`config.mk`:
```
export PLATFORM = ihp-sg13g2
export DESIGN_NAME = bydin_rd_ctrl
export DESIGN_NICKNAME = d
export VERILOG_FILES = /design/src/rtl/bydin_pkg.sv /design/src/rtl/bydin_sync_fifo.sv /design/src/rtl/bydin_rd_ctrl.sv
export SDC_FILE = /design/constraint.sdc
export NUM_CORES = 1
export LEC_CHECK = 0
export ABC_AREA = 0
export BUFFER_PORTS_ARGS = -buffer_cell sg13g2_buf_1
export CORE_UTILIZATION = 66
export CTS_CLUSTER_DIAMETER = 60
export CTS_CLUSTER_SIZE = 7
export DETAILED_ROUTE_END_ITERATION = 8
export PLACE_DENSITY = 0.87
export SLEW_MARGIN = 10
export SYNTH_ARGS = -nofsm -noshare
export SYNTH_HDL_FRONTEND = slang
export SYNTH_SLANG_ARGS = --single-unit
```
`constraint.sdc`:
```
create_clock -name clk -period 2.09 [get_ports clk]
set_input_delay 0.209 -clock clk [delete_from_list [all_inputs] [get_ports clk]]
set_output_delay 0.209 -clock clk [all_outputs]
set_load 0.02 [all_outputs]
```
`src/rtl/bydin_pkg.sv`:
```
// Shared definitions for the byte-deinterleaver read path: FSM encoding,
// frame geometry and default sizing.
package bydin_pkg;

    typedef enum logic [1:0] {
        IDLE  = 2'd0,
        READ  = 2'd1,
        DRAIN = 2'd2
    } rd_state_t;

    localparam int unsigned FRAME_ROWS     = 72;
    localparam int unsigned FRAME_COLS     = 224;
    localparam int unsigned FRAME_LEN_DEF  = FRAME_ROWS * FRAME_COLS;
    localparam int unsigned RD_LAT_DEF     = 4;
    localparam int unsigned FIFO_DEPTH_DEF = 16;
    localparam int unsigned CNT_W_DEF      = 14;

endpackage

```
`src/rtl/bydin_sync_fifo.sv`:
```
// Synchronous first-word-fall-through FIFO; push while full is accepted only
// when a pop frees the slot in the same cycle.
module bydin_sync_fifo #(
    parameter int unsigned WIDTH = 8,
    parameter int unsigned DEPTH = 16
) (
    input  logic                     clk,
    input  logic                     reset,
    input  logic                     push,
    input  logic [WIDTH-1:0]         push_data,
    input  logic                     pop,
    output logic [WIDTH-1:0]         pop_data,
    output logic [$clog2(DEPTH):0]   count,
    output logic                     full,
    output logic                     empty
);

    localparam int unsigned AW = $clog2(DEPTH);

    logic [WIDTH-1:0] mem [DEPTH];
    logic [AW-1:0]    wr_ptr;
    logic [AW-1:0]    rd_ptr;
    logic             do_push;
    logic             do_pop;

    assign empty    = (count == '0);
    assign full     = (count == (AW+1)'(DEPTH));
    assign do_pop   = pop & ~empty;
    assign do_push  = push & (~full | do_pop);
    assign pop_data = empty ? '0 : mem[rd_ptr];

    always_ff @(posedge clk) begin
        if (do_push)
            mem[wr_ptr] <= push_data;
    end

    always_ff @(posedge clk) begin
        if (reset) begin
            wr_ptr <= '0;
            rd_ptr <= '0;
            count  <= '0;
        end else begin
            if (do_push)
                wr_ptr <= wr_ptr + 1'b1;
            if (do_pop)
                rd_ptr <= rd_ptr + 1'b1;
            case ({do_push, do_pop})
                2'b10:   count <= count + 1'b1;
                2'b01:   count <= count - 1'b1;
                default: ;
            endcase
        end
    end

endmodule

```
`src/rtl/bydin_rd_ctrl.sv`:
```
// Frame read sequencer: issues FRAME_LEN read strobes per frame interrupt,
// credit-limited so returned bytes always fit in the output FIFO.
module bydin_rd_ctrl
    import bydin_pkg::*;
#(
    parameter int unsigned FRAME_LEN  = FRAME_LEN_DEF,
    parameter int unsigned RD_LAT     = RD_LAT_DEF,
    parameter int unsigned FIFO_DEPTH = FIFO_DEPTH_DEF,
    parameter int unsigned CNT_W      = CNT_W_DEF
) (
    input  logic       clk,
    input  logic       reset,
    input  logic       ctrl_enable,
    input  logic       bydin_int,
    output logic       mem_rd_ena,
    input  logic [7:0] mem_data_in,
    input  logic       mem_ena_in,
    output logic [7:0] spi_data,
    output logic       spi_valid,
    input  logic       spi_ready,
    output logic       frame_start,
    output logic       frame_done,
    output logic       busy,
    output logic       int_miss,
    output logic       proto_err
);

    localparam int unsigned CW = $clog2(FIFO_DEPTH) + 1;

    if ((FIFO_DEPTH < RD_LAT + 1) || ((FIFO_DEPTH & (FIFO_DEPTH - 1)) != 0) ||
        ((2 ** CNT_W) <= FRAME_LEN) || (FRAME_LEN < 1)) begin : g_param_check
        $error("bydin_rd_ctrl: illegal FRAME_LEN/RD_LAT/FIFO_DEPTH/CNT_W combination");
    end

    rd_state_t        state;
    logic             int_prev;
    logic             int_edge;
    logic [CNT_W-1:0] issue_left;
    logic [CNT_W-1:0] pop_cnt;
    logic [CW-1:0]    outstanding;
    logic [CW-1:0]    fifo_count;
    logic [CW:0]      credit_used;
    logic             fifo_full;
    logic             fifo_empty;
    logic             pop;
    logic             ret_ok;
    logic             ret_orphan;
    logic             push_overflow;

    bydin_sync_fifo #(
        .WIDTH (8),
        .DEPTH (FIFO_DEPTH)
    ) u_fifo (
        .clk       (clk),
        .reset     (reset),
        .push      (mem_ena_in),
        .push_data (mem_data_in),
        .pop       (pop),
        .pop_data  (spi_data),
        .count     (fifo_count),
        .full      (fifo_full),
        .empty     (fifo_empty)
    );

    assign int_edge      = bydin_int & ~int_prev;
    assign spi_valid     = ~fifo_empty;
    assign pop           = spi_valid & spi_ready;
    // Bytes in the FIFO plus bytes still in flight must never exceed its depth.
    assign credit_used   = {1'b0, fifo_count} + {1'b0, outstanding};
    assign mem_rd_ena    = (state == READ) && (issue_left != '0) &&
                           (credit_used < (CW+1)'(FIFO_DEPTH));
    assign frame_done    = pop && (state != IDLE) && (pop_cnt == CNT_W'(FRAME_LEN - 1));
    assign ret_ok        = mem_ena_in && (outstanding != '0);
    assign ret_orphan    = mem_ena_in && (outstanding == '0);
    assign push_overflow = mem_ena_in && fifo_full && ~pop;

    always_ff @(posedge clk) begin
        if (reset) begin
            state       <= IDLE;
            int_prev    <= 1'b0;
            issue_left  <= '0;
            pop_cnt     <= '0;
            outstanding <= '0;
            frame_start <= 1'b0;
            busy        <= 1'b0;
            int_miss    <= 1'b0;
            proto_err   <= 1'b0;
        end else begin
            int_prev    <= bydin_int;
            frame_start <= 1'b0;

            if (pop)
                pop_cnt <= pop_cnt + 1'b1;

            case ({mem_rd_ena, ret_ok})
                2'b10:   outstanding <= outstanding + 1'b1;
                2'b01:   outstanding <= outstanding - 1'b1;
                default: ;
            endcase

            if (ret_orphan || push_overflow)
                proto_err <= 1'b1;
            if (int_edge && busy)
                int_miss <= 1'b1;

            case (state)
                IDLE: begin
                    if (int_edge && ctrl_enable) begin
                        state       <= READ;
                        frame_start <= 1'b1;
                        busy        <= 1'b1;
                        issue_left  <= CNT_W'(FRAME_LEN);
                        pop_cnt     <= '0;
                    end
                end
                READ: begin
                    if (mem_rd_ena) begin
                        issue_left <= issue_left - 1'b1;
                        if (issue_left == CNT_W'(1))
                            state <= DRAIN;
                    end
                end
                DRAIN: begin
                    // Leave on the final pop so busy drops the cycle after frame_done.
                    if (frame_done || ((pop_cnt == CNT_W'(FRAME_LEN)) &&
                                       (outstanding == '0) && fifo_empty)) begin
                        state <= IDLE;
                        busy  <= 1'b0;
                    end
                end
                default: state <= IDLE;
            endcase
        end
    end

endmodule

```
======== Word level (Yosys, flattened, before mapping) ========
Memories as Yosys holds them, arrays and structs flattened. A register that Yosys moved wholly into a read port is not among the register bits.
Cells that the tools add are included.
storage, ports and cells
  word-level logic and storage cells ...... 97
  output and inout port bits .............. 15
  bits of input ports ..................... 14
  RAM bits ................................ 128
  memories kept ........................... 1
  register bits after elaboration ......... 53
cells by class
  bitwise gates (word level) .............. 10
  add/sub/neg operators ................... 9
  muxes and demuxes ....................... 22
  $lt $le $gt $ge ......................... 1
  eq/ne operators ......................... 14
  reductions and logical operators ........ 28
memories
  memory      words  width  rd ports  clocked after memory_dff  write ports  line                   RTL
  u_fifo.mem  16     8      1         1                         1            bydin_sync_fifo.sv:20  logic [WIDTH-1:0] mem [DEPTH];
operator list
  operator                                                              count
  14-bit 2-to-1 mux                                                     5
  14-bit == test, second input constant                                 2
  14-bit one-hot mux with 2 select lines                                1
  5-bit one-hot mux with 2 select lines                                 2
  14-bit by 1-bit adder with 14-bit output, second input constant       1
  14-bit by 1-bit == test with 1-bit output, second input constant      1
  14-bit nonzero test                                                   1
  14-bit by 1-bit subtractor with 14-bit output, second input constant  1
  1-bit logical AND                                                     12
  5-bit by 1-bit adder with 5-bit output, second input constant         2
  5-bit logical NOT                                                     2
  2-bit nonzero test                                                    5
  5-bit by 1-bit subtractor with 5-bit output, second input constant    2
  4-bit by 1-bit adder with 4-bit output, second input constant         2
  2-bit 2-to-1 mux                                                      4
  4-bit 2-to-1 mux                                                      2
  8-bit 2-to-1 mux                                                      1
  5-bit by 5-bit adder with 6-bit output                                1
  2-bit by 1-bit == test with 1-bit output, second input constant       3
  2-bit == test, second input constant                                  3
  6-bit by 5-bit < comparator with 1-bit output, second input constant  1
  2-bit inequality test, second input constant                          3
  2-bit one-hot mux with 3 select lines                                 1
  3-bit AND reduction                                                   2
  other kinds (12)                                                      24

======== Depth between registers and ports, before layout ========
Gate-level depths: netlist of run 1.
  depth in word-level cells ............... 8
  depth in mapped cells ................... 9

======== Modules after synthesis ========
Synthesis of run 1 repeated with hierarchy kept, for this count alone.
unflattened totals
  cell total of the unflattened synthesis .. 715
  area total of the unflattened synthesis .. 16471.0 um^2
modules (own cells, without submodules)
  module           cells each  area an instance (um^2)  seq. area each (um^2)  times used
  bydin_sync_fifo  478         12584.6                  7103.4                 1
  bydin_rd_ctrl    237         3886.4                   1959.6                 1

======== Worst setup path after synthesis of run 1 ========
Ideal clock, no wire load.
  kind .................................... reg2out
  from .................................... reg u_fifo.count[0]
  to ...................................... out frame_done
  path slack .............................. 0.745 ns
  arrival ................................. 1.136 ns
  cell stages (with the launch flop) ...... 9
  path buffers ............................ 4
  cell sequence ........................... dfrbpq_1 > buf_4 > nor4_2 > buf_4 > a21oi_1 > buf_4 > buf_2 > nand3_1 > nor4_1
between the ends
  longest elaborated chain between the ends .. 5
RTL lines
  item                             line                   RTL
  start, declared                  bydin_sync_fifo.sv:13  output logic [$clog2(DEPTH):0] count,
  start signal, assigned           bydin_sync_fifo.sv:48  2'b10: count <= count + 1'b1;
  start signal, assigned           bydin_sync_fifo.sv:49  2'b01: count <= count - 1'b1;
  5-bit logical NOT                bydin_sync_fifo.sv:26  assign empty = (count == '0);
  1-bit NOT                        bydin_rd_ctrl.sv:66    assign spi_valid = ~fifo_empty;
  1-bit AND                        bydin_rd_ctrl.sv:67    assign pop = spi_valid & spi_ready;
  1-bit logical AND (2 in series)  bydin_rd_ctrl.sv:72    assign frame_done = pop && (state != IDLE) && (pop_cnt == CNT_W'(FRAME_LEN - 1));
  end, declared                    bydin_rd_ctrl.sv:22    output logic frame_done,
Every way passes these cells.

==> summary.log, run 1 <==
INFO  cts            cts.reportedPaths.clkPinSlew=0.03ns
INFO  grt            grt_pass1_vias=6563
INFO  route          route.vias.total=6398
INFO  cts            postCtsSetupRepairBufs=0
INFO  timing         timing.fmax=507MHz
INFO  grt            antenna_found_initial=0
INFO  finish         area_taken_by_flip_flops_and_latches=9060um2
INFO  hold_path      hold_class=primary input to register
INFO  finish         syn2layout_area_growth=16.5%
INFO  worst_setup_path arrival=1.76ns
INFO  timing         final.min_clock_period=1.97ns
INFO  cts            cts_buffers=49
INFO  route          detail_route.vias_per_cell=6.48
INFO  worst_setup_path critical_path_required_time=1.88ns
INFO  cts            numClockSinks=185
INFO  grt            grt_start_max_net_pins=17
INFO  placed_design  io_buffers=28
INFO  power          power=9930uW
INFO  timing         tightest_slew=0.427ns
INFO  timing         maxSlewViolCount=0
INFO  die            die_w=194um
INFO  route          dr.pass1.iters=5
INFO  timing         final.setup_skew=0.00501ns
INFO  logic_synthesis yosysWarningCount=1
INFO  power          peakVddDrop=5.74mV
INFO  timing         grt_setup_unrepaired=false
INFO  cts            worstSkewPairLatency=0.38ns
INFO  timing         final-hold-violation-count=0
INFO  die            io-pin-count=29
INFO  run_status     outcome=finished, violations left
INFO  logic_synthesis syn-instance-count=736
INFO  die            initial_util=68.0%
INFO  timing         setup_violations=0
INFO  route          detail_route.wirelength=29400um
INFO  run            max_cap_violations=0
INFO  finish         final_layout_size_suffix_gt1_share=6.28%
INFO  cts            htreeDepth=5
INFO  logic_synthesis synthesis.area=16700um2
INFO  finish         nNetsFinal=997
INFO  grt            busiest_layer=Metal2
INFO  finish         num_antenna_cells=0
INFO  finish         most-common-layout-cells=185 x dfrbpq_1, 185 x tiehi, 140 x mux2_1, 80 x buf_1, 47 x nor2_1
INFO  die            core_rows=41
INFO  run_status     failing_checks=max-fanout violations
INFO  grt            grtUsageTotal=10.7%
INFO  grt            first_pass_grt_wire_length=46000um
INFO  die            die_h=194um
INFO  placed_design  place_congestion=0.442
INFO  power          power.density=511nW/um2
INFO  grt            grt_overflow_total=0
INFO  route          first_iter_violations=441
INFO  logic_synthesis synth_cell_types=37
INFO  cts            clock-root-buffer=buf_8
INFO  worst_setup_path crit_type=register to output port
INFO  timing         max-slew-margin-rel=83.0%
INFO  cts            cts-root-to-sink-buffers=3
INFO  grt            gr-usage-metal2=28.5%
INFO  finish         nFillCells=833
INFO  die            taps=0
INFO  worst_setup_path worstPathMaxFanout=7
INFO  finish         layout.cells.non_filler=988
INFO  route          avgRoutedWirePerCell=29.8um
INFO  logic_synthesis synth.yosys.seq_area_share=54.3%
INFO  timing         setup_tns=0ns
INFO  die            design.die.area=37600um2
INFO  route          metal3_wirelength=11400um
INFO  route          wl_metal2=16200um
INFO  finish         area_occupied_by_multi_input_gates=6710um2
INFO  logic_synthesis postSynthRegisterBits=185
INFO  route          detailroute.wirelength.metal4=1810um
INFO  placed_design  hpwl=20200um
INFO  timing         final_min_period_over_clock_period=94.4%
INFO  cts            cts_tree=done
INFO  worst_setup_path worstSetupEndpointType=output port
INFO  die            core_area=24500um2
INFO  route          post-route-drc-count=0
INFO  worst_setup_path setup.worst_path.start_class=register
INFO  power          p_leak=0.465uW
INFO  grt            grt_use_metal4=1.11%
INFO  grt            grtUsagemetal3=14.9%
INFO  route          postRouteAntennaNets=0
INFO  logic_synthesis synthesized_area_per_cell=22.7um2
INFO  placed_design  placed_cells_incl_taps=931
INFO  timing         number_of_max_fanout_violations_in_the_final_report=1
[through the flow]
stage / hold slack (ns) / instance area, um2 / setup slack, ns / util (%)
after floorplan: 0.284 / 18000 / 0.745 / -
after global placement: 0.269 / 17900 / 0.493 / 72.9
after detailed placement: 0.272 / 17900 / 0.427 / 72.9
after CTS: 0.0360 / 19400 / 0.0887 / 79.2
after global routing: 0.0365 / 19400 / 0.0327 / 79.2
final: 0.0683 / 19400 / 0.118 / 79.2
[final cells by class]
cell class	count	area share (%)
clock inverters	7	0.196
repair buffers	86	3.30
clock buffers	49	7.74
flip-flops and latches	185	46.6
tie cells	185	6.90
multi-input cells	451	34.5
inverters	25	0.728
[worst max-delay path, cell delays in order, from the launching register on]
cell	delay (ns)
dfrbpq_1	0.34
buf_1	0.31
mux4_1	0.31
mux4_1	0.22
and2_1	0.09
buf_1	0.11
[metal layers]
metal,part of all wire (%),up-vias
Metal1,-,3134
Metal2,55,3018
Metal3,39,244
Metal4,6.1,2
Metal5,0.12,-
[path summary, 6_finish.rpt]
check                                                   from                          end  slack [ns]  cells after the start
worst max-delay path                                register                  spi_data[6]        0.12                      5
worst min-delay path                          mem_data_in[6]  u_fifo.mem[15][6]$_DFFE_PP_        0.07                      2
worst max register to register  u_fifo.count[2]$_SDFFE_PP0P_   u_fifo.mem[8][5]$_DFFE_PP_        0.41                      7
worst min register to register        proto_err$_SDFFE_PP0P_       proto_err$_SDFFE_PP0P_        0.28                      2
[state kept, by name, summed over array words and instances, names as in the netlist, named ones only]
register       count
int_miss           1
u_fifo.mem       128
u_fifo.wr_ptr      4
proto_err          1
int_prev           1
issue_left        14
pop_cnt           14
busy               1
u_fifo.count       5
outstanding        5
frame_start        1
u_fifo.rd_ptr      4
state              2
[cells by family (layout without fill, tap and decap cells)]
logic type                after synthesis  count (layout)  synth area share (%)
and+or+nand+nor                       182             182                  10.3
muxes                                 177             177                  23.7
AOI/OAI and AO/OA                      74              74                  4.68
DFF                                   185             185                  54.3
other                                   1             185                0.0435
xor gates and xnor gates               18              18                  1.57
buffers and inverters                  99             167                  5.40
[timing repair]
action	CTS	global route
resized for setup	0	1
endpoints found under the hold margin	1	0
hold buffers	1	0
endpoints found under the setup margin	0	2
[power breakdown]
group | internal, uW | total, uW | switching, uW
clock | 2280 | 3410 | 1130
sequential | 5250 | 5420 | 169
combinational | 556 | 1100 | 544
total | 8090 | 9930 | 1840
[synthesized netlist by cell type (all sizes together)]
cell type / count / share of area (%)
xnor2: 8 / 0.70
nand4: 10 / 0.65
nor2: 47 / 2.0
nor3: 10 / 0.59
nand3: 17 / 0.92
nand2: 21 / 0.94
a21o: 5 / 0.38
nor2b: 15 / 0.82
a221oi: 15 / 1.3
nand3b: 3 / 0.23
or3: 11 / 0.84
and4: 4 / 0.35
mux4: 37 / 8.4
tiehi: 1 / 0.043
a21oi: 27 / 1.5
or4: 3 / 0.27
a22oi: 2 / 0.13
or2: 6 / 0.33
mux2: 140 / 15
and2: 11 / 0.60
inv: 25 / 0.85
dfrbpq: 185 / 54
and3: 7 / 0.53
nor4: 9 / 0.78
xor2: 10 / 0.87
nand2b: 8 / 0.43
o21ai: 25 / 1.4
buf: 74 / 4.6
(Power assumes the default switching activity.)
==> run 2: changes to the inputs <==
SETUP_SLACK_MARGIN = 0.5   (was default)
==> summary.log, run 2 (synthesis gave the netlist of run 1 again) <==
INFO  grt            grt_pass1_vias=6743 [was 6563]
INFO  placed_design  post_dp_cell_area=17900um2 [unchanged]
INFO  cts            cts_tree=done [unchanged]
INFO  placed_design  hpwl=20200um [unchanged]
INFO  route          post-route-drc-count=0 [unchanged]
INFO  die            core_area=24500um2 [unchanged]
INFO  grt            antenna_found_initial=0 [unchanged]
INFO  worst_setup_path arrival=1.51ns [was 1.76 ns]
INFO  worst_setup_path setup.worst_path.start_class=register [unchanged]
INFO  route          dr.pass1.iters=4 [was 5]
INFO  finish         commonest_non_fill_non_tap_cell_in_the_layout=tiehi
INFO  placed_design  io_buffers=28 [unchanged]
INFO  grt            first_pass_grt_wire_length=48000um [was 46000 um]
INFO  die            die_h=194um [unchanged]
INFO  finish         syn2layout_area_growth=20.5% [was 16.5%]
INFO  timing         final.min_clock_period=1.72ns [was 1.97 ns]
INFO  die            initial_util=68.0% [unchanged]
INFO  cts            cts-root-to-sink-buffers=3 [unchanged]
INFO  cts            clock-root-buffer=buf_8 [unchanged]
INFO  run            max_cap_violations=0 [unchanged]
INFO  finish         nNetsFinal=1028 [was 997]
INFO  finish         register_ranked_first_by_flip_flop_count=u_fifo.mem [unchanged]
INFO  power          power.density=505nW/um2 [was 511 nW/um2]
INFO  hold_path      hold_class=primary input to register [unchanged]
INFO  run_status     outcome=finished, violations left [unchanged]
INFO  timing         maxSlewViolCount=0 [unchanged]
INFO  timing         tightest_slew=0.459ns [was 0.427 ns]
INFO  cts            cts.reportedPaths.clkPinSlew=0.03ns [about the same]
INFO  finish         num_antenna_cells=0 [unchanged]
INFO  cts            numClockSinks=185 [unchanged]
INFO  timing         final-hold-violation-count=0 [unchanged]
INFO  timing         timing.fmax=582MHz [was 507 MHz]
INFO  timing         grt_setup_unrepaired=true [was false]
INFO  worst_setup_path worstPathMaxFanout=4 [was 7]
INFO  worst_setup_path worst_reg2reg_path_startpoint=u_fifo.count[2]$_SDFFE_PP0P_ [unchanged]
INFO  die            taps=0 [unchanged]
INFO  timing         setup_tns=0ns [unchanged]
INFO  worst_setup_path worstSetupEndpointType=output port [unchanged]
INFO  cts            cts_buffers=49 [unchanged]
INFO  timing         max-slew-margin-rel=81.7% [was 83.0%]
INFO  power          power=10200uW [was 9930 uW]
INFO  worst_setup_path worstReg2RegEnd=issue_left[12]$_SDFFE_PP0P_ [was u_fifo.mem[8][5]$_DFFE_PP_]
INFO  hold_path      timing.hold.worst_path_depth=2 [unchanged]
INFO  route          avgRoutedWirePerCell=31.8um [was 29.8 um]
INFO  route          route.vias.total=6780 [was 6398]
INFO  worst_setup_path crit_type=register to output port [unchanged]
INFO  grt            grt_overflow_total=0 [unchanged]
INFO  cts            worstSkewPairLatency=0.38ns [about the same]
INFO  worst_setup_path rr_worst_depth=13 [was 7]
INFO  finish         most-common-layout-cells=185 x tiehi, 174 x dfrbpq_1, 140 x mux2_1, 75 x buf_1, 50 x buf_8 [was 185 x dfrbpq_1, 185 x tiehi, 140 x mux2_1, 80 x buf_1, 47 x nor2_1]
INFO  run_status     failing_checks=max-fanout violations [unchanged]
INFO  placed_design  place_congestion=0.442 [unchanged]
INFO  hold_path      min_delay_worst_endpoint=u_fifo.mem[15][6]$_DFFE_PP_ [unchanged]
INFO  cts            htreeDepth=5 [unchanged]
INFO  die            design.die.area=37600um2 [unchanged]
INFO  timing         number_of_max_fanout_violations_in_the_final_report=1 [unchanged]
INFO  route          postRouteAntennaNets=0 [unchanged]
INFO  finish         largestRegisters=u_fifo.mem: 128 flops, issue_left: 14 flops, pop_cnt: 14 flops [unchanged]
INFO  die            die_w=194um [unchanged]
INFO  timing         final.setup_skew=0.0103ns [was 0.00501 ns]
INFO  power          p_leak=0.449uW [was 0.465 uW]
INFO  finish         finish.instance_area=20100um2 [was 19400 um2]
INFO  grt            grt_start_max_net_pins=17 [unchanged]
INFO  route          detail_route.wirelength=32400um [was 29400 um]
INFO  die            core_rows=41 [unchanged]
INFO  worst_setup_path critical_path_required_time=1.88ns [about the same]
INFO  timing         setup_violations=0 [unchanged]
INFO  route          first_iter_violations=515 [was 441]
INFO  finish         final_layout_size_suffix_gt1_share=11.8% [was 6.28%]
INFO  worst_setup_path ff2ff_setup_slack=0.52ns [was 0.41 ns]
INFO  timing         final_min_period_over_clock_period=82.1% [was 94.4%]
INFO  hold_path      hold_path_startpoint=mem_data_in[6] [unchanged]
INFO  power          peakVddDrop=6.20mV [was 5.74 mV]
INFO  finish         largest_reg_flops=128 [unchanged]
INFO  die            io-pin-count=29 [unchanged]
INFO  grt            grtUsageTotal=11.2% [was 10.7%]
INFO  route          detail_route.vias_per_cell=6.65 [was 6.48]
-- run 2: changes by cell type in the layout (fill, tap and decap cells not counted), moves of 5 or more --
cell	before	now
dfrbpq_1	185	174
buf_1	80	75
buf_2	5	21
buf_8	33	50
dfrbpq_2	0	11
-- run 2: worst max-delay path by stage --
| stage | end | slack (ns) | cells after the start |
|---|---|---|---|
| floorplan | frame_done | 0.74 | 8 |
| CTS | spi_data[5] | 0.42 | 6 |
| global placement | u_fifo.mem[10][1]$_DFFE_PP_ | 0.49 | 7 |
| finish | spi_data[5] | 0.37 | 6 |
| detailed placement | u_fifo.mem[10][2]$_DFFE_PP_ | 0.43 | 7 |
| global route | spi_data[5] | 0.31 | 6 |
-- run 2: area by class of cell --
type,instances,area (um2)
sequential,185,9080
fill,766,4450
multi-input combinational,451,6760
timing repair buffer,117,1230
tie,185,1340
inverter,25,142
clock buffer,49,1500
clock inverter,7,38.1
-- run 2: power by group --
group,internal [uW],switching (uW)
Clock,2280,1140
Combinational,688,615
Sequential,5260,177
Total,8230,1930
-- run 2: worst max-delay path: stages (launching register included) --
cell      delay [ns]
dfrbpq_2        0.23
buf_2           0.10
mux4_1          0.22
nor2b_2         0.14
a21oi_2         0.06
a221oi_1        0.22
buf_2           0.17
-- run 2: routing by layer --
layer   wire length [um]  global-route usage [%]
Metal3             12300                    15.2
Metal4              2490                    1.58
Metal2             17600                    29.8
Metal5                38                       0
-- run 2: metrics by stage --
stage               instances  utilization (%)  worst slack [ns]  hold slack (ns)
CTS                      1002             80.7             0.421           0.0360
floorplan                 920                -             0.745            0.284
finish                   1019             81.9             0.373           0.0694
global placement          931             72.9             0.493            0.269
global route             1019             81.9             0.307           0.0315
detailed placement        931             72.9             0.427            0.272
-- run 2: repair_timing --
action	CTS	global route
pin swaps	5	10
setup buffers	14	17
endpoints found under the setup margin	54	119
gates resized for setup	49	32
endpoints found under the hold margin	1	0
hold buffers	1	0
==> run 3: changes to the inputs <==
ABC_AREA = 1   (was 0)
CORE_UTILIZATION = 61   (was 66)
PLACE_DENSITY = 0.81   (was 0.87)
clock period = 1.6 ns   (was 2.09 ns; I/O delays follow)
==> summary.log, run 3 <==
INFO  timing         number_of_max_fanout_violations_in_the_final_report=1 [unchanged]
INFO  die            io-pin-count=29 [unchanged]
INFO  finish         num_antenna_cells=0 [unchanged]
INFO  cts            worstSkewPairLatency=0.38ns [about the same]
INFO  logic_synthesis top_reg_cell_synth=dfrbpq_1 [unchanged]
INFO  logic_synthesis synthesized_area_per_cell=15.3um2 [was 22.7 um2]
INFO  power          power.density=614nW/um2 [was 505 nW/um2]
INFO  worst_setup_path arrival=1.65ns [was 1.51 ns]
INFO  route          avgRoutedWirePerCell=29.7um [was 31.8 um]
INFO  finish         most-common-layout-cells=215 x o21ai_1, 185 x tiehi, 174 x dfrbpq_1, 145 x buf_1, 113 x inv_1 [was 185 x tiehi, 174 x dfrbpq_1, 140 x mux2_1, 75 x buf_1, 50 x buf_8]
INFO  grt            grtUsageTotal=12.6% [was 11.2%]
INFO  route          first_iter_violations=1239 [was 515]
INFO  route          post-route-drc-count=0 [unchanged]
INFO  cts            clock-root-buffer=buf_8 [unchanged]
INFO  worst_setup_path rr_worst_depth=21 [was 13]
INFO  logic_synthesis synthTopCellsByCount=215 x o21ai_1, 185 x dfrbpq_1, 175 x nand2_1 [was 185 x dfrbpq_1, 140 x mux2_1, 47 x nor2_1]
INFO  cts            numClockSinks=185 [unchanged]
INFO  timing         maxSlewViolCount=0 [unchanged]
INFO  finish         register_ranked_first_by_flip_flop_count=u_fifo.mem [unchanged]
INFO  hold_path      hold_path_startpoint=reset [was mem_data_in[6]]
INFO  finish         largest_reg_flops=128 [unchanged]
INFO  finish         nFillCells=653 [was 766]
INFO  logic_synthesis simple_gate_share_of_the_synthesized_area=17.7% [was 10.3%]
INFO  cts            htreeDepth=5 [unchanged]
INFO  grt            grt_overflow_total=0 [unchanged]
INFO  timing         final-hold-violation-count=0 [unchanged]
INFO  cts            cts-root-to-sink-buffers=3 [unchanged]
INFO  die            initial_util=61.8% [was 68.0%]
INFO  timing         grt_setup_unrepaired=true [unchanged]
INFO  logic_synthesis yosys.area.top_type=dfrbpq_1 [unchanged]
INFO  die            core_rows=43 [was 41]
INFO  die            die_w=199um [was 194 um]
INFO  hold_path      hold_class=primary input to register [unchanged]
INFO  cts            cts.reportedPaths.clkPinSlew=0.03ns [about the same]
INFO  route          detailroute.wirelength.metal4=7010um [was 2490 um]
INFO  route          dr.pass1.iters=5 [was 4]
INFO  worst_setup_path worstReg2RegEnd=pop_cnt[3]$_SDFF_PP0_ [was issue_left[12]$_SDFFE_PP0P_]
INFO  worst_setup_path worstPathMaxFanout=6 [was 4]
INFO  logic_synthesis yosysMostFrequentCell=o21ai_1 [was dfrbpq_1]
INFO  timing         tightest_slew=0.389ns [was 0.459 ns]
INFO  worst_setup_path critical_path_required_time=1.44ns [was 1.88 ns]
INFO  logic_synthesis synth_compound_area_share=19.7% [was 4.68%]
INFO  finish         finalCoreUtilization=89.0% [was 81.9%]
INFO  placed_design  io_buffers=28 [unchanged]
INFO  timing         final_min_period_over_clock_period=113%
INFO  run_status     failing_checks=max-fanout violations, negative setup slack [was max-fanout violations]
INFO  finish         final_layout_size_suffix_gt1_share=26.4% [was 11.8%]
INFO  route          postRouteAntennaNets=0 [unchanged]
INFO  worst_setup_path crit_type=register to output port [unchanged]
INFO  timing         final.min_clock_period=1.81ns
INFO  route          metal3_wirelength=16400um [was 12300 um]
INFO  logic_synthesis yosysWarningCount=1 [unchanged]
INFO  logic_synthesis synth_top_area_share=54.9% [was 54.3%]
INFO  finish         syn2layout_area_growth=44.0% [was 20.5%]
INFO  finish         largestRegisters=u_fifo.mem: 128 flops, issue_left: 14 flops, pop_cnt: 14 flops [unchanged]
INFO  logic_synthesis mux_contribution_to_synthesized_area=0% [was 23.7%]
INFO  placed_design  place_congestion=0.471 [was 0.442]
INFO  logic_synthesis synth_cell_types=28 [was 37]
INFO  logic_synthesis synth.yosys.seq_area_share=54.9% [was 54.3%]
INFO  logic_synthesis postSynthRegisterBits=185 [unchanged]
INFO  grt            grt_pass1_vias=8693 [was 6743]
INFO  finish         area_taken_by_flip_flops_and_latches=9080um2 [unchanged]
INFO  route          detail_route.wirelength=46100um [was 32400 um]
INFO  die            taps=0 [unchanged]
INFO  logic_synthesis synthesis.area=16500um2 [was 16700 um2]
INFO  die            design.die.area=39800um2 [was 37600 um2]
INFO  timing         timing.fmax=553MHz
INFO  timing         max-slew-margin-rel=84.5% [was 81.7%]
INFO  grt            first_pass_grt_wire_length=58200um [was 48000 um]
INFO  timing         layout_setup_ws=-0.208ns [was 0.373 ns]
INFO  logic_synthesis yosys.area_share.xor_xnor=0.440% [was 1.57%]
INFO  finish         nNetsFinal=1563 [was 1028]
INFO  timing         setup_violations=21 [was 0]
INFO  grt            antenna_found_initial=0 [unchanged]
INFO  logic_synthesis syn-instance-count=1079 [was 736]
INFO  run            max_cap_violations=0 [unchanged]
INFO  cts            cts_tree=done [unchanged]
INFO  die            die_h=199um [was 194 um]
INFO  finish         finish.instance_area=23800um2 [was 20100 um2]
INFO  worst_setup_path worst_reg2reg_path_startpoint=u_fifo.count[4]$_SDFFE_PP0P_ [was u_fifo.count[2]$_SDFFE_PP0P_]
INFO  worst_setup_path ff2ff_setup_slack=-0.14ns [was 0.52 ns]
INFO  worst_setup_path worstSetupEndpointType=output port [unchanged]
INFO  placed_design  post_dp_cell_area=18500um2 [was 17900 um2]
INFO  finish         commonest_non_fill_non_tap_cell_in_the_layout=o21ai_1 [was tiehi]
INFO  hold_path      timing.hold.worst_path_depth=2 [unchanged]
INFO  hold_path      min_delay_worst_endpoint=int_miss$_SDFFE_PP0P_ [was u_fifo.mem[15][6]$_DFFE_PP_]
INFO  grt            grt_start_max_net_pins=17 [unchanged]
INFO  placed_design  hpwl=22500um [was 20200 um]
INFO  power          peakVddDrop=11.3mV [was 6.20 mV]
INFO  run_status     outcome=finished, violations left [unchanged]
INFO  worst_setup_path setup.worst_path.start_class=register [unchanged]
INFO  timing         final.setup_skew=0.0109ns [was 0.0103 ns]
INFO  logic_synthesis largest_family_of_logic_cells_by_synthesized_area=compound AO/OA/AOI/OAI gates [was multiplexers]
INFO  route          wl_metal2=22600um [was 17600 um]
INFO  logic_synthesis ys_top_cells_by_area=dfrbpq_1 55%, o21ai_1 12%, nand2_1 7.7% [was dfrbpq_1 54%, mux2_1 15%, mux4_1 8.4%]
INFO  route          detail_route.vias_per_cell=6.58 [was 6.65]
INFO  cts            cts_buffers=49 [unchanged]
INFO  power          p_leak=0.442uW [was 0.449 uW]
INFO  finish         area_occupied_by_multi_input_gates=6940um2 [was 6760 um2]
INFO  route          route.vias.total=10234 [was 6780]
INFO  die            core_area=26700um2 [was 24500 um2]
run 3: stage by stage:
step                hold slack [ns]  TNS [ns]  power, uW  cells  worst slack [ns]
finish                       0.0350     -2.20      14600   1555            -0.208
global route                 0.0284     -6.03      15000   1555            -0.297
CTS                         0.00554    -0.358      13900   1519           -0.0604
detailed placement            0.281         0       9010   1335            0.0508
global placement              0.274         0       8940   1335            0.0812
floorplan                     0.250         0       8520   1263             0.131
run 3: timing repair:
action | in CTS | in global routing
hold buffers | 10 | 0
gates resized for setup | 207 | 186
pin swaps | 58 | 78
endpoints found under the setup margin | 182 | 193
hold endpoints to repair | 10 | 0
setup buffers | 117 | 36
run 3: worst max path at each step:
stage                                  from                     endpoint  slack [ns]  cells past startpoint
2_1_floorplan  u_fifo.count[0]$_SDFFE_PP0P_       pop_cnt[11]$_SDFF_PP0_        0.13                     17
3_3_place_gp     issue_left[0]$_SDFFE_PP0P_  outstanding[3]$_SDFFE_PP0P_        0.08                     12
3_5_place_dp     issue_left[0]$_SDFFE_PP0P_  outstanding[3]$_SDFFE_PP0P_        0.05                     12
4_1_cts                            register                  spi_data[2]       -0.06                      8
5_1_grt                            register                  spi_data[4]       -0.30                      9
6_report                           register                  spi_data[4]       -0.21                      9
run 3: kinds of logic (layout without fill, tap and decap cells):
family	Yosys count	count (layout)
and+or+nand+nor	355	355
AOI/OAI and AO/OA	346	346
buffers and inverters	187	479
DFF	185	185
xor gates and xnor gates	5	5
other	1	185
run 3: final cells by class:
class,count,share of cell area [%]
Clock inverter,7,0.160
Multi-Input combinational cell,706,29.2
Sequential cell,185,38.2
Inverter,124,3.16
Timing Repair Buffer,298,17.2
Tie cell,185,5.65
Clock buffer,50,6.36
run 3: power breakdown:
group | internal [uW] | switching [uW]
registers | 6890 | 263
clock network | 2990 | 1550
logic | 1220 | 1660
total | 11100 | 3480
run 3: worst max-delay path: stages, from the launching register on:
cell and delay, ns:
dfrbpq_2 0.25, buf_2 0.11, buf_8 0.09, buf_16 0.08
a21oi_1 0.04, o21ai_1 0.08, nand3_1 0.12, and2_2 0.14
a221oi_1 0.20, buf_2 0.16
run 3: metal layers:
metal | GRT usage [%] | up-vias | share of wire [%]
Metal1 | - | 4487 | -
Metal2 | 34.1 | 4776 | 49
Metal5 | 0 | - | 0.31
Metal3 | 16.7 | 934 | 36
Metal4 | 1.56 | 37 | 15
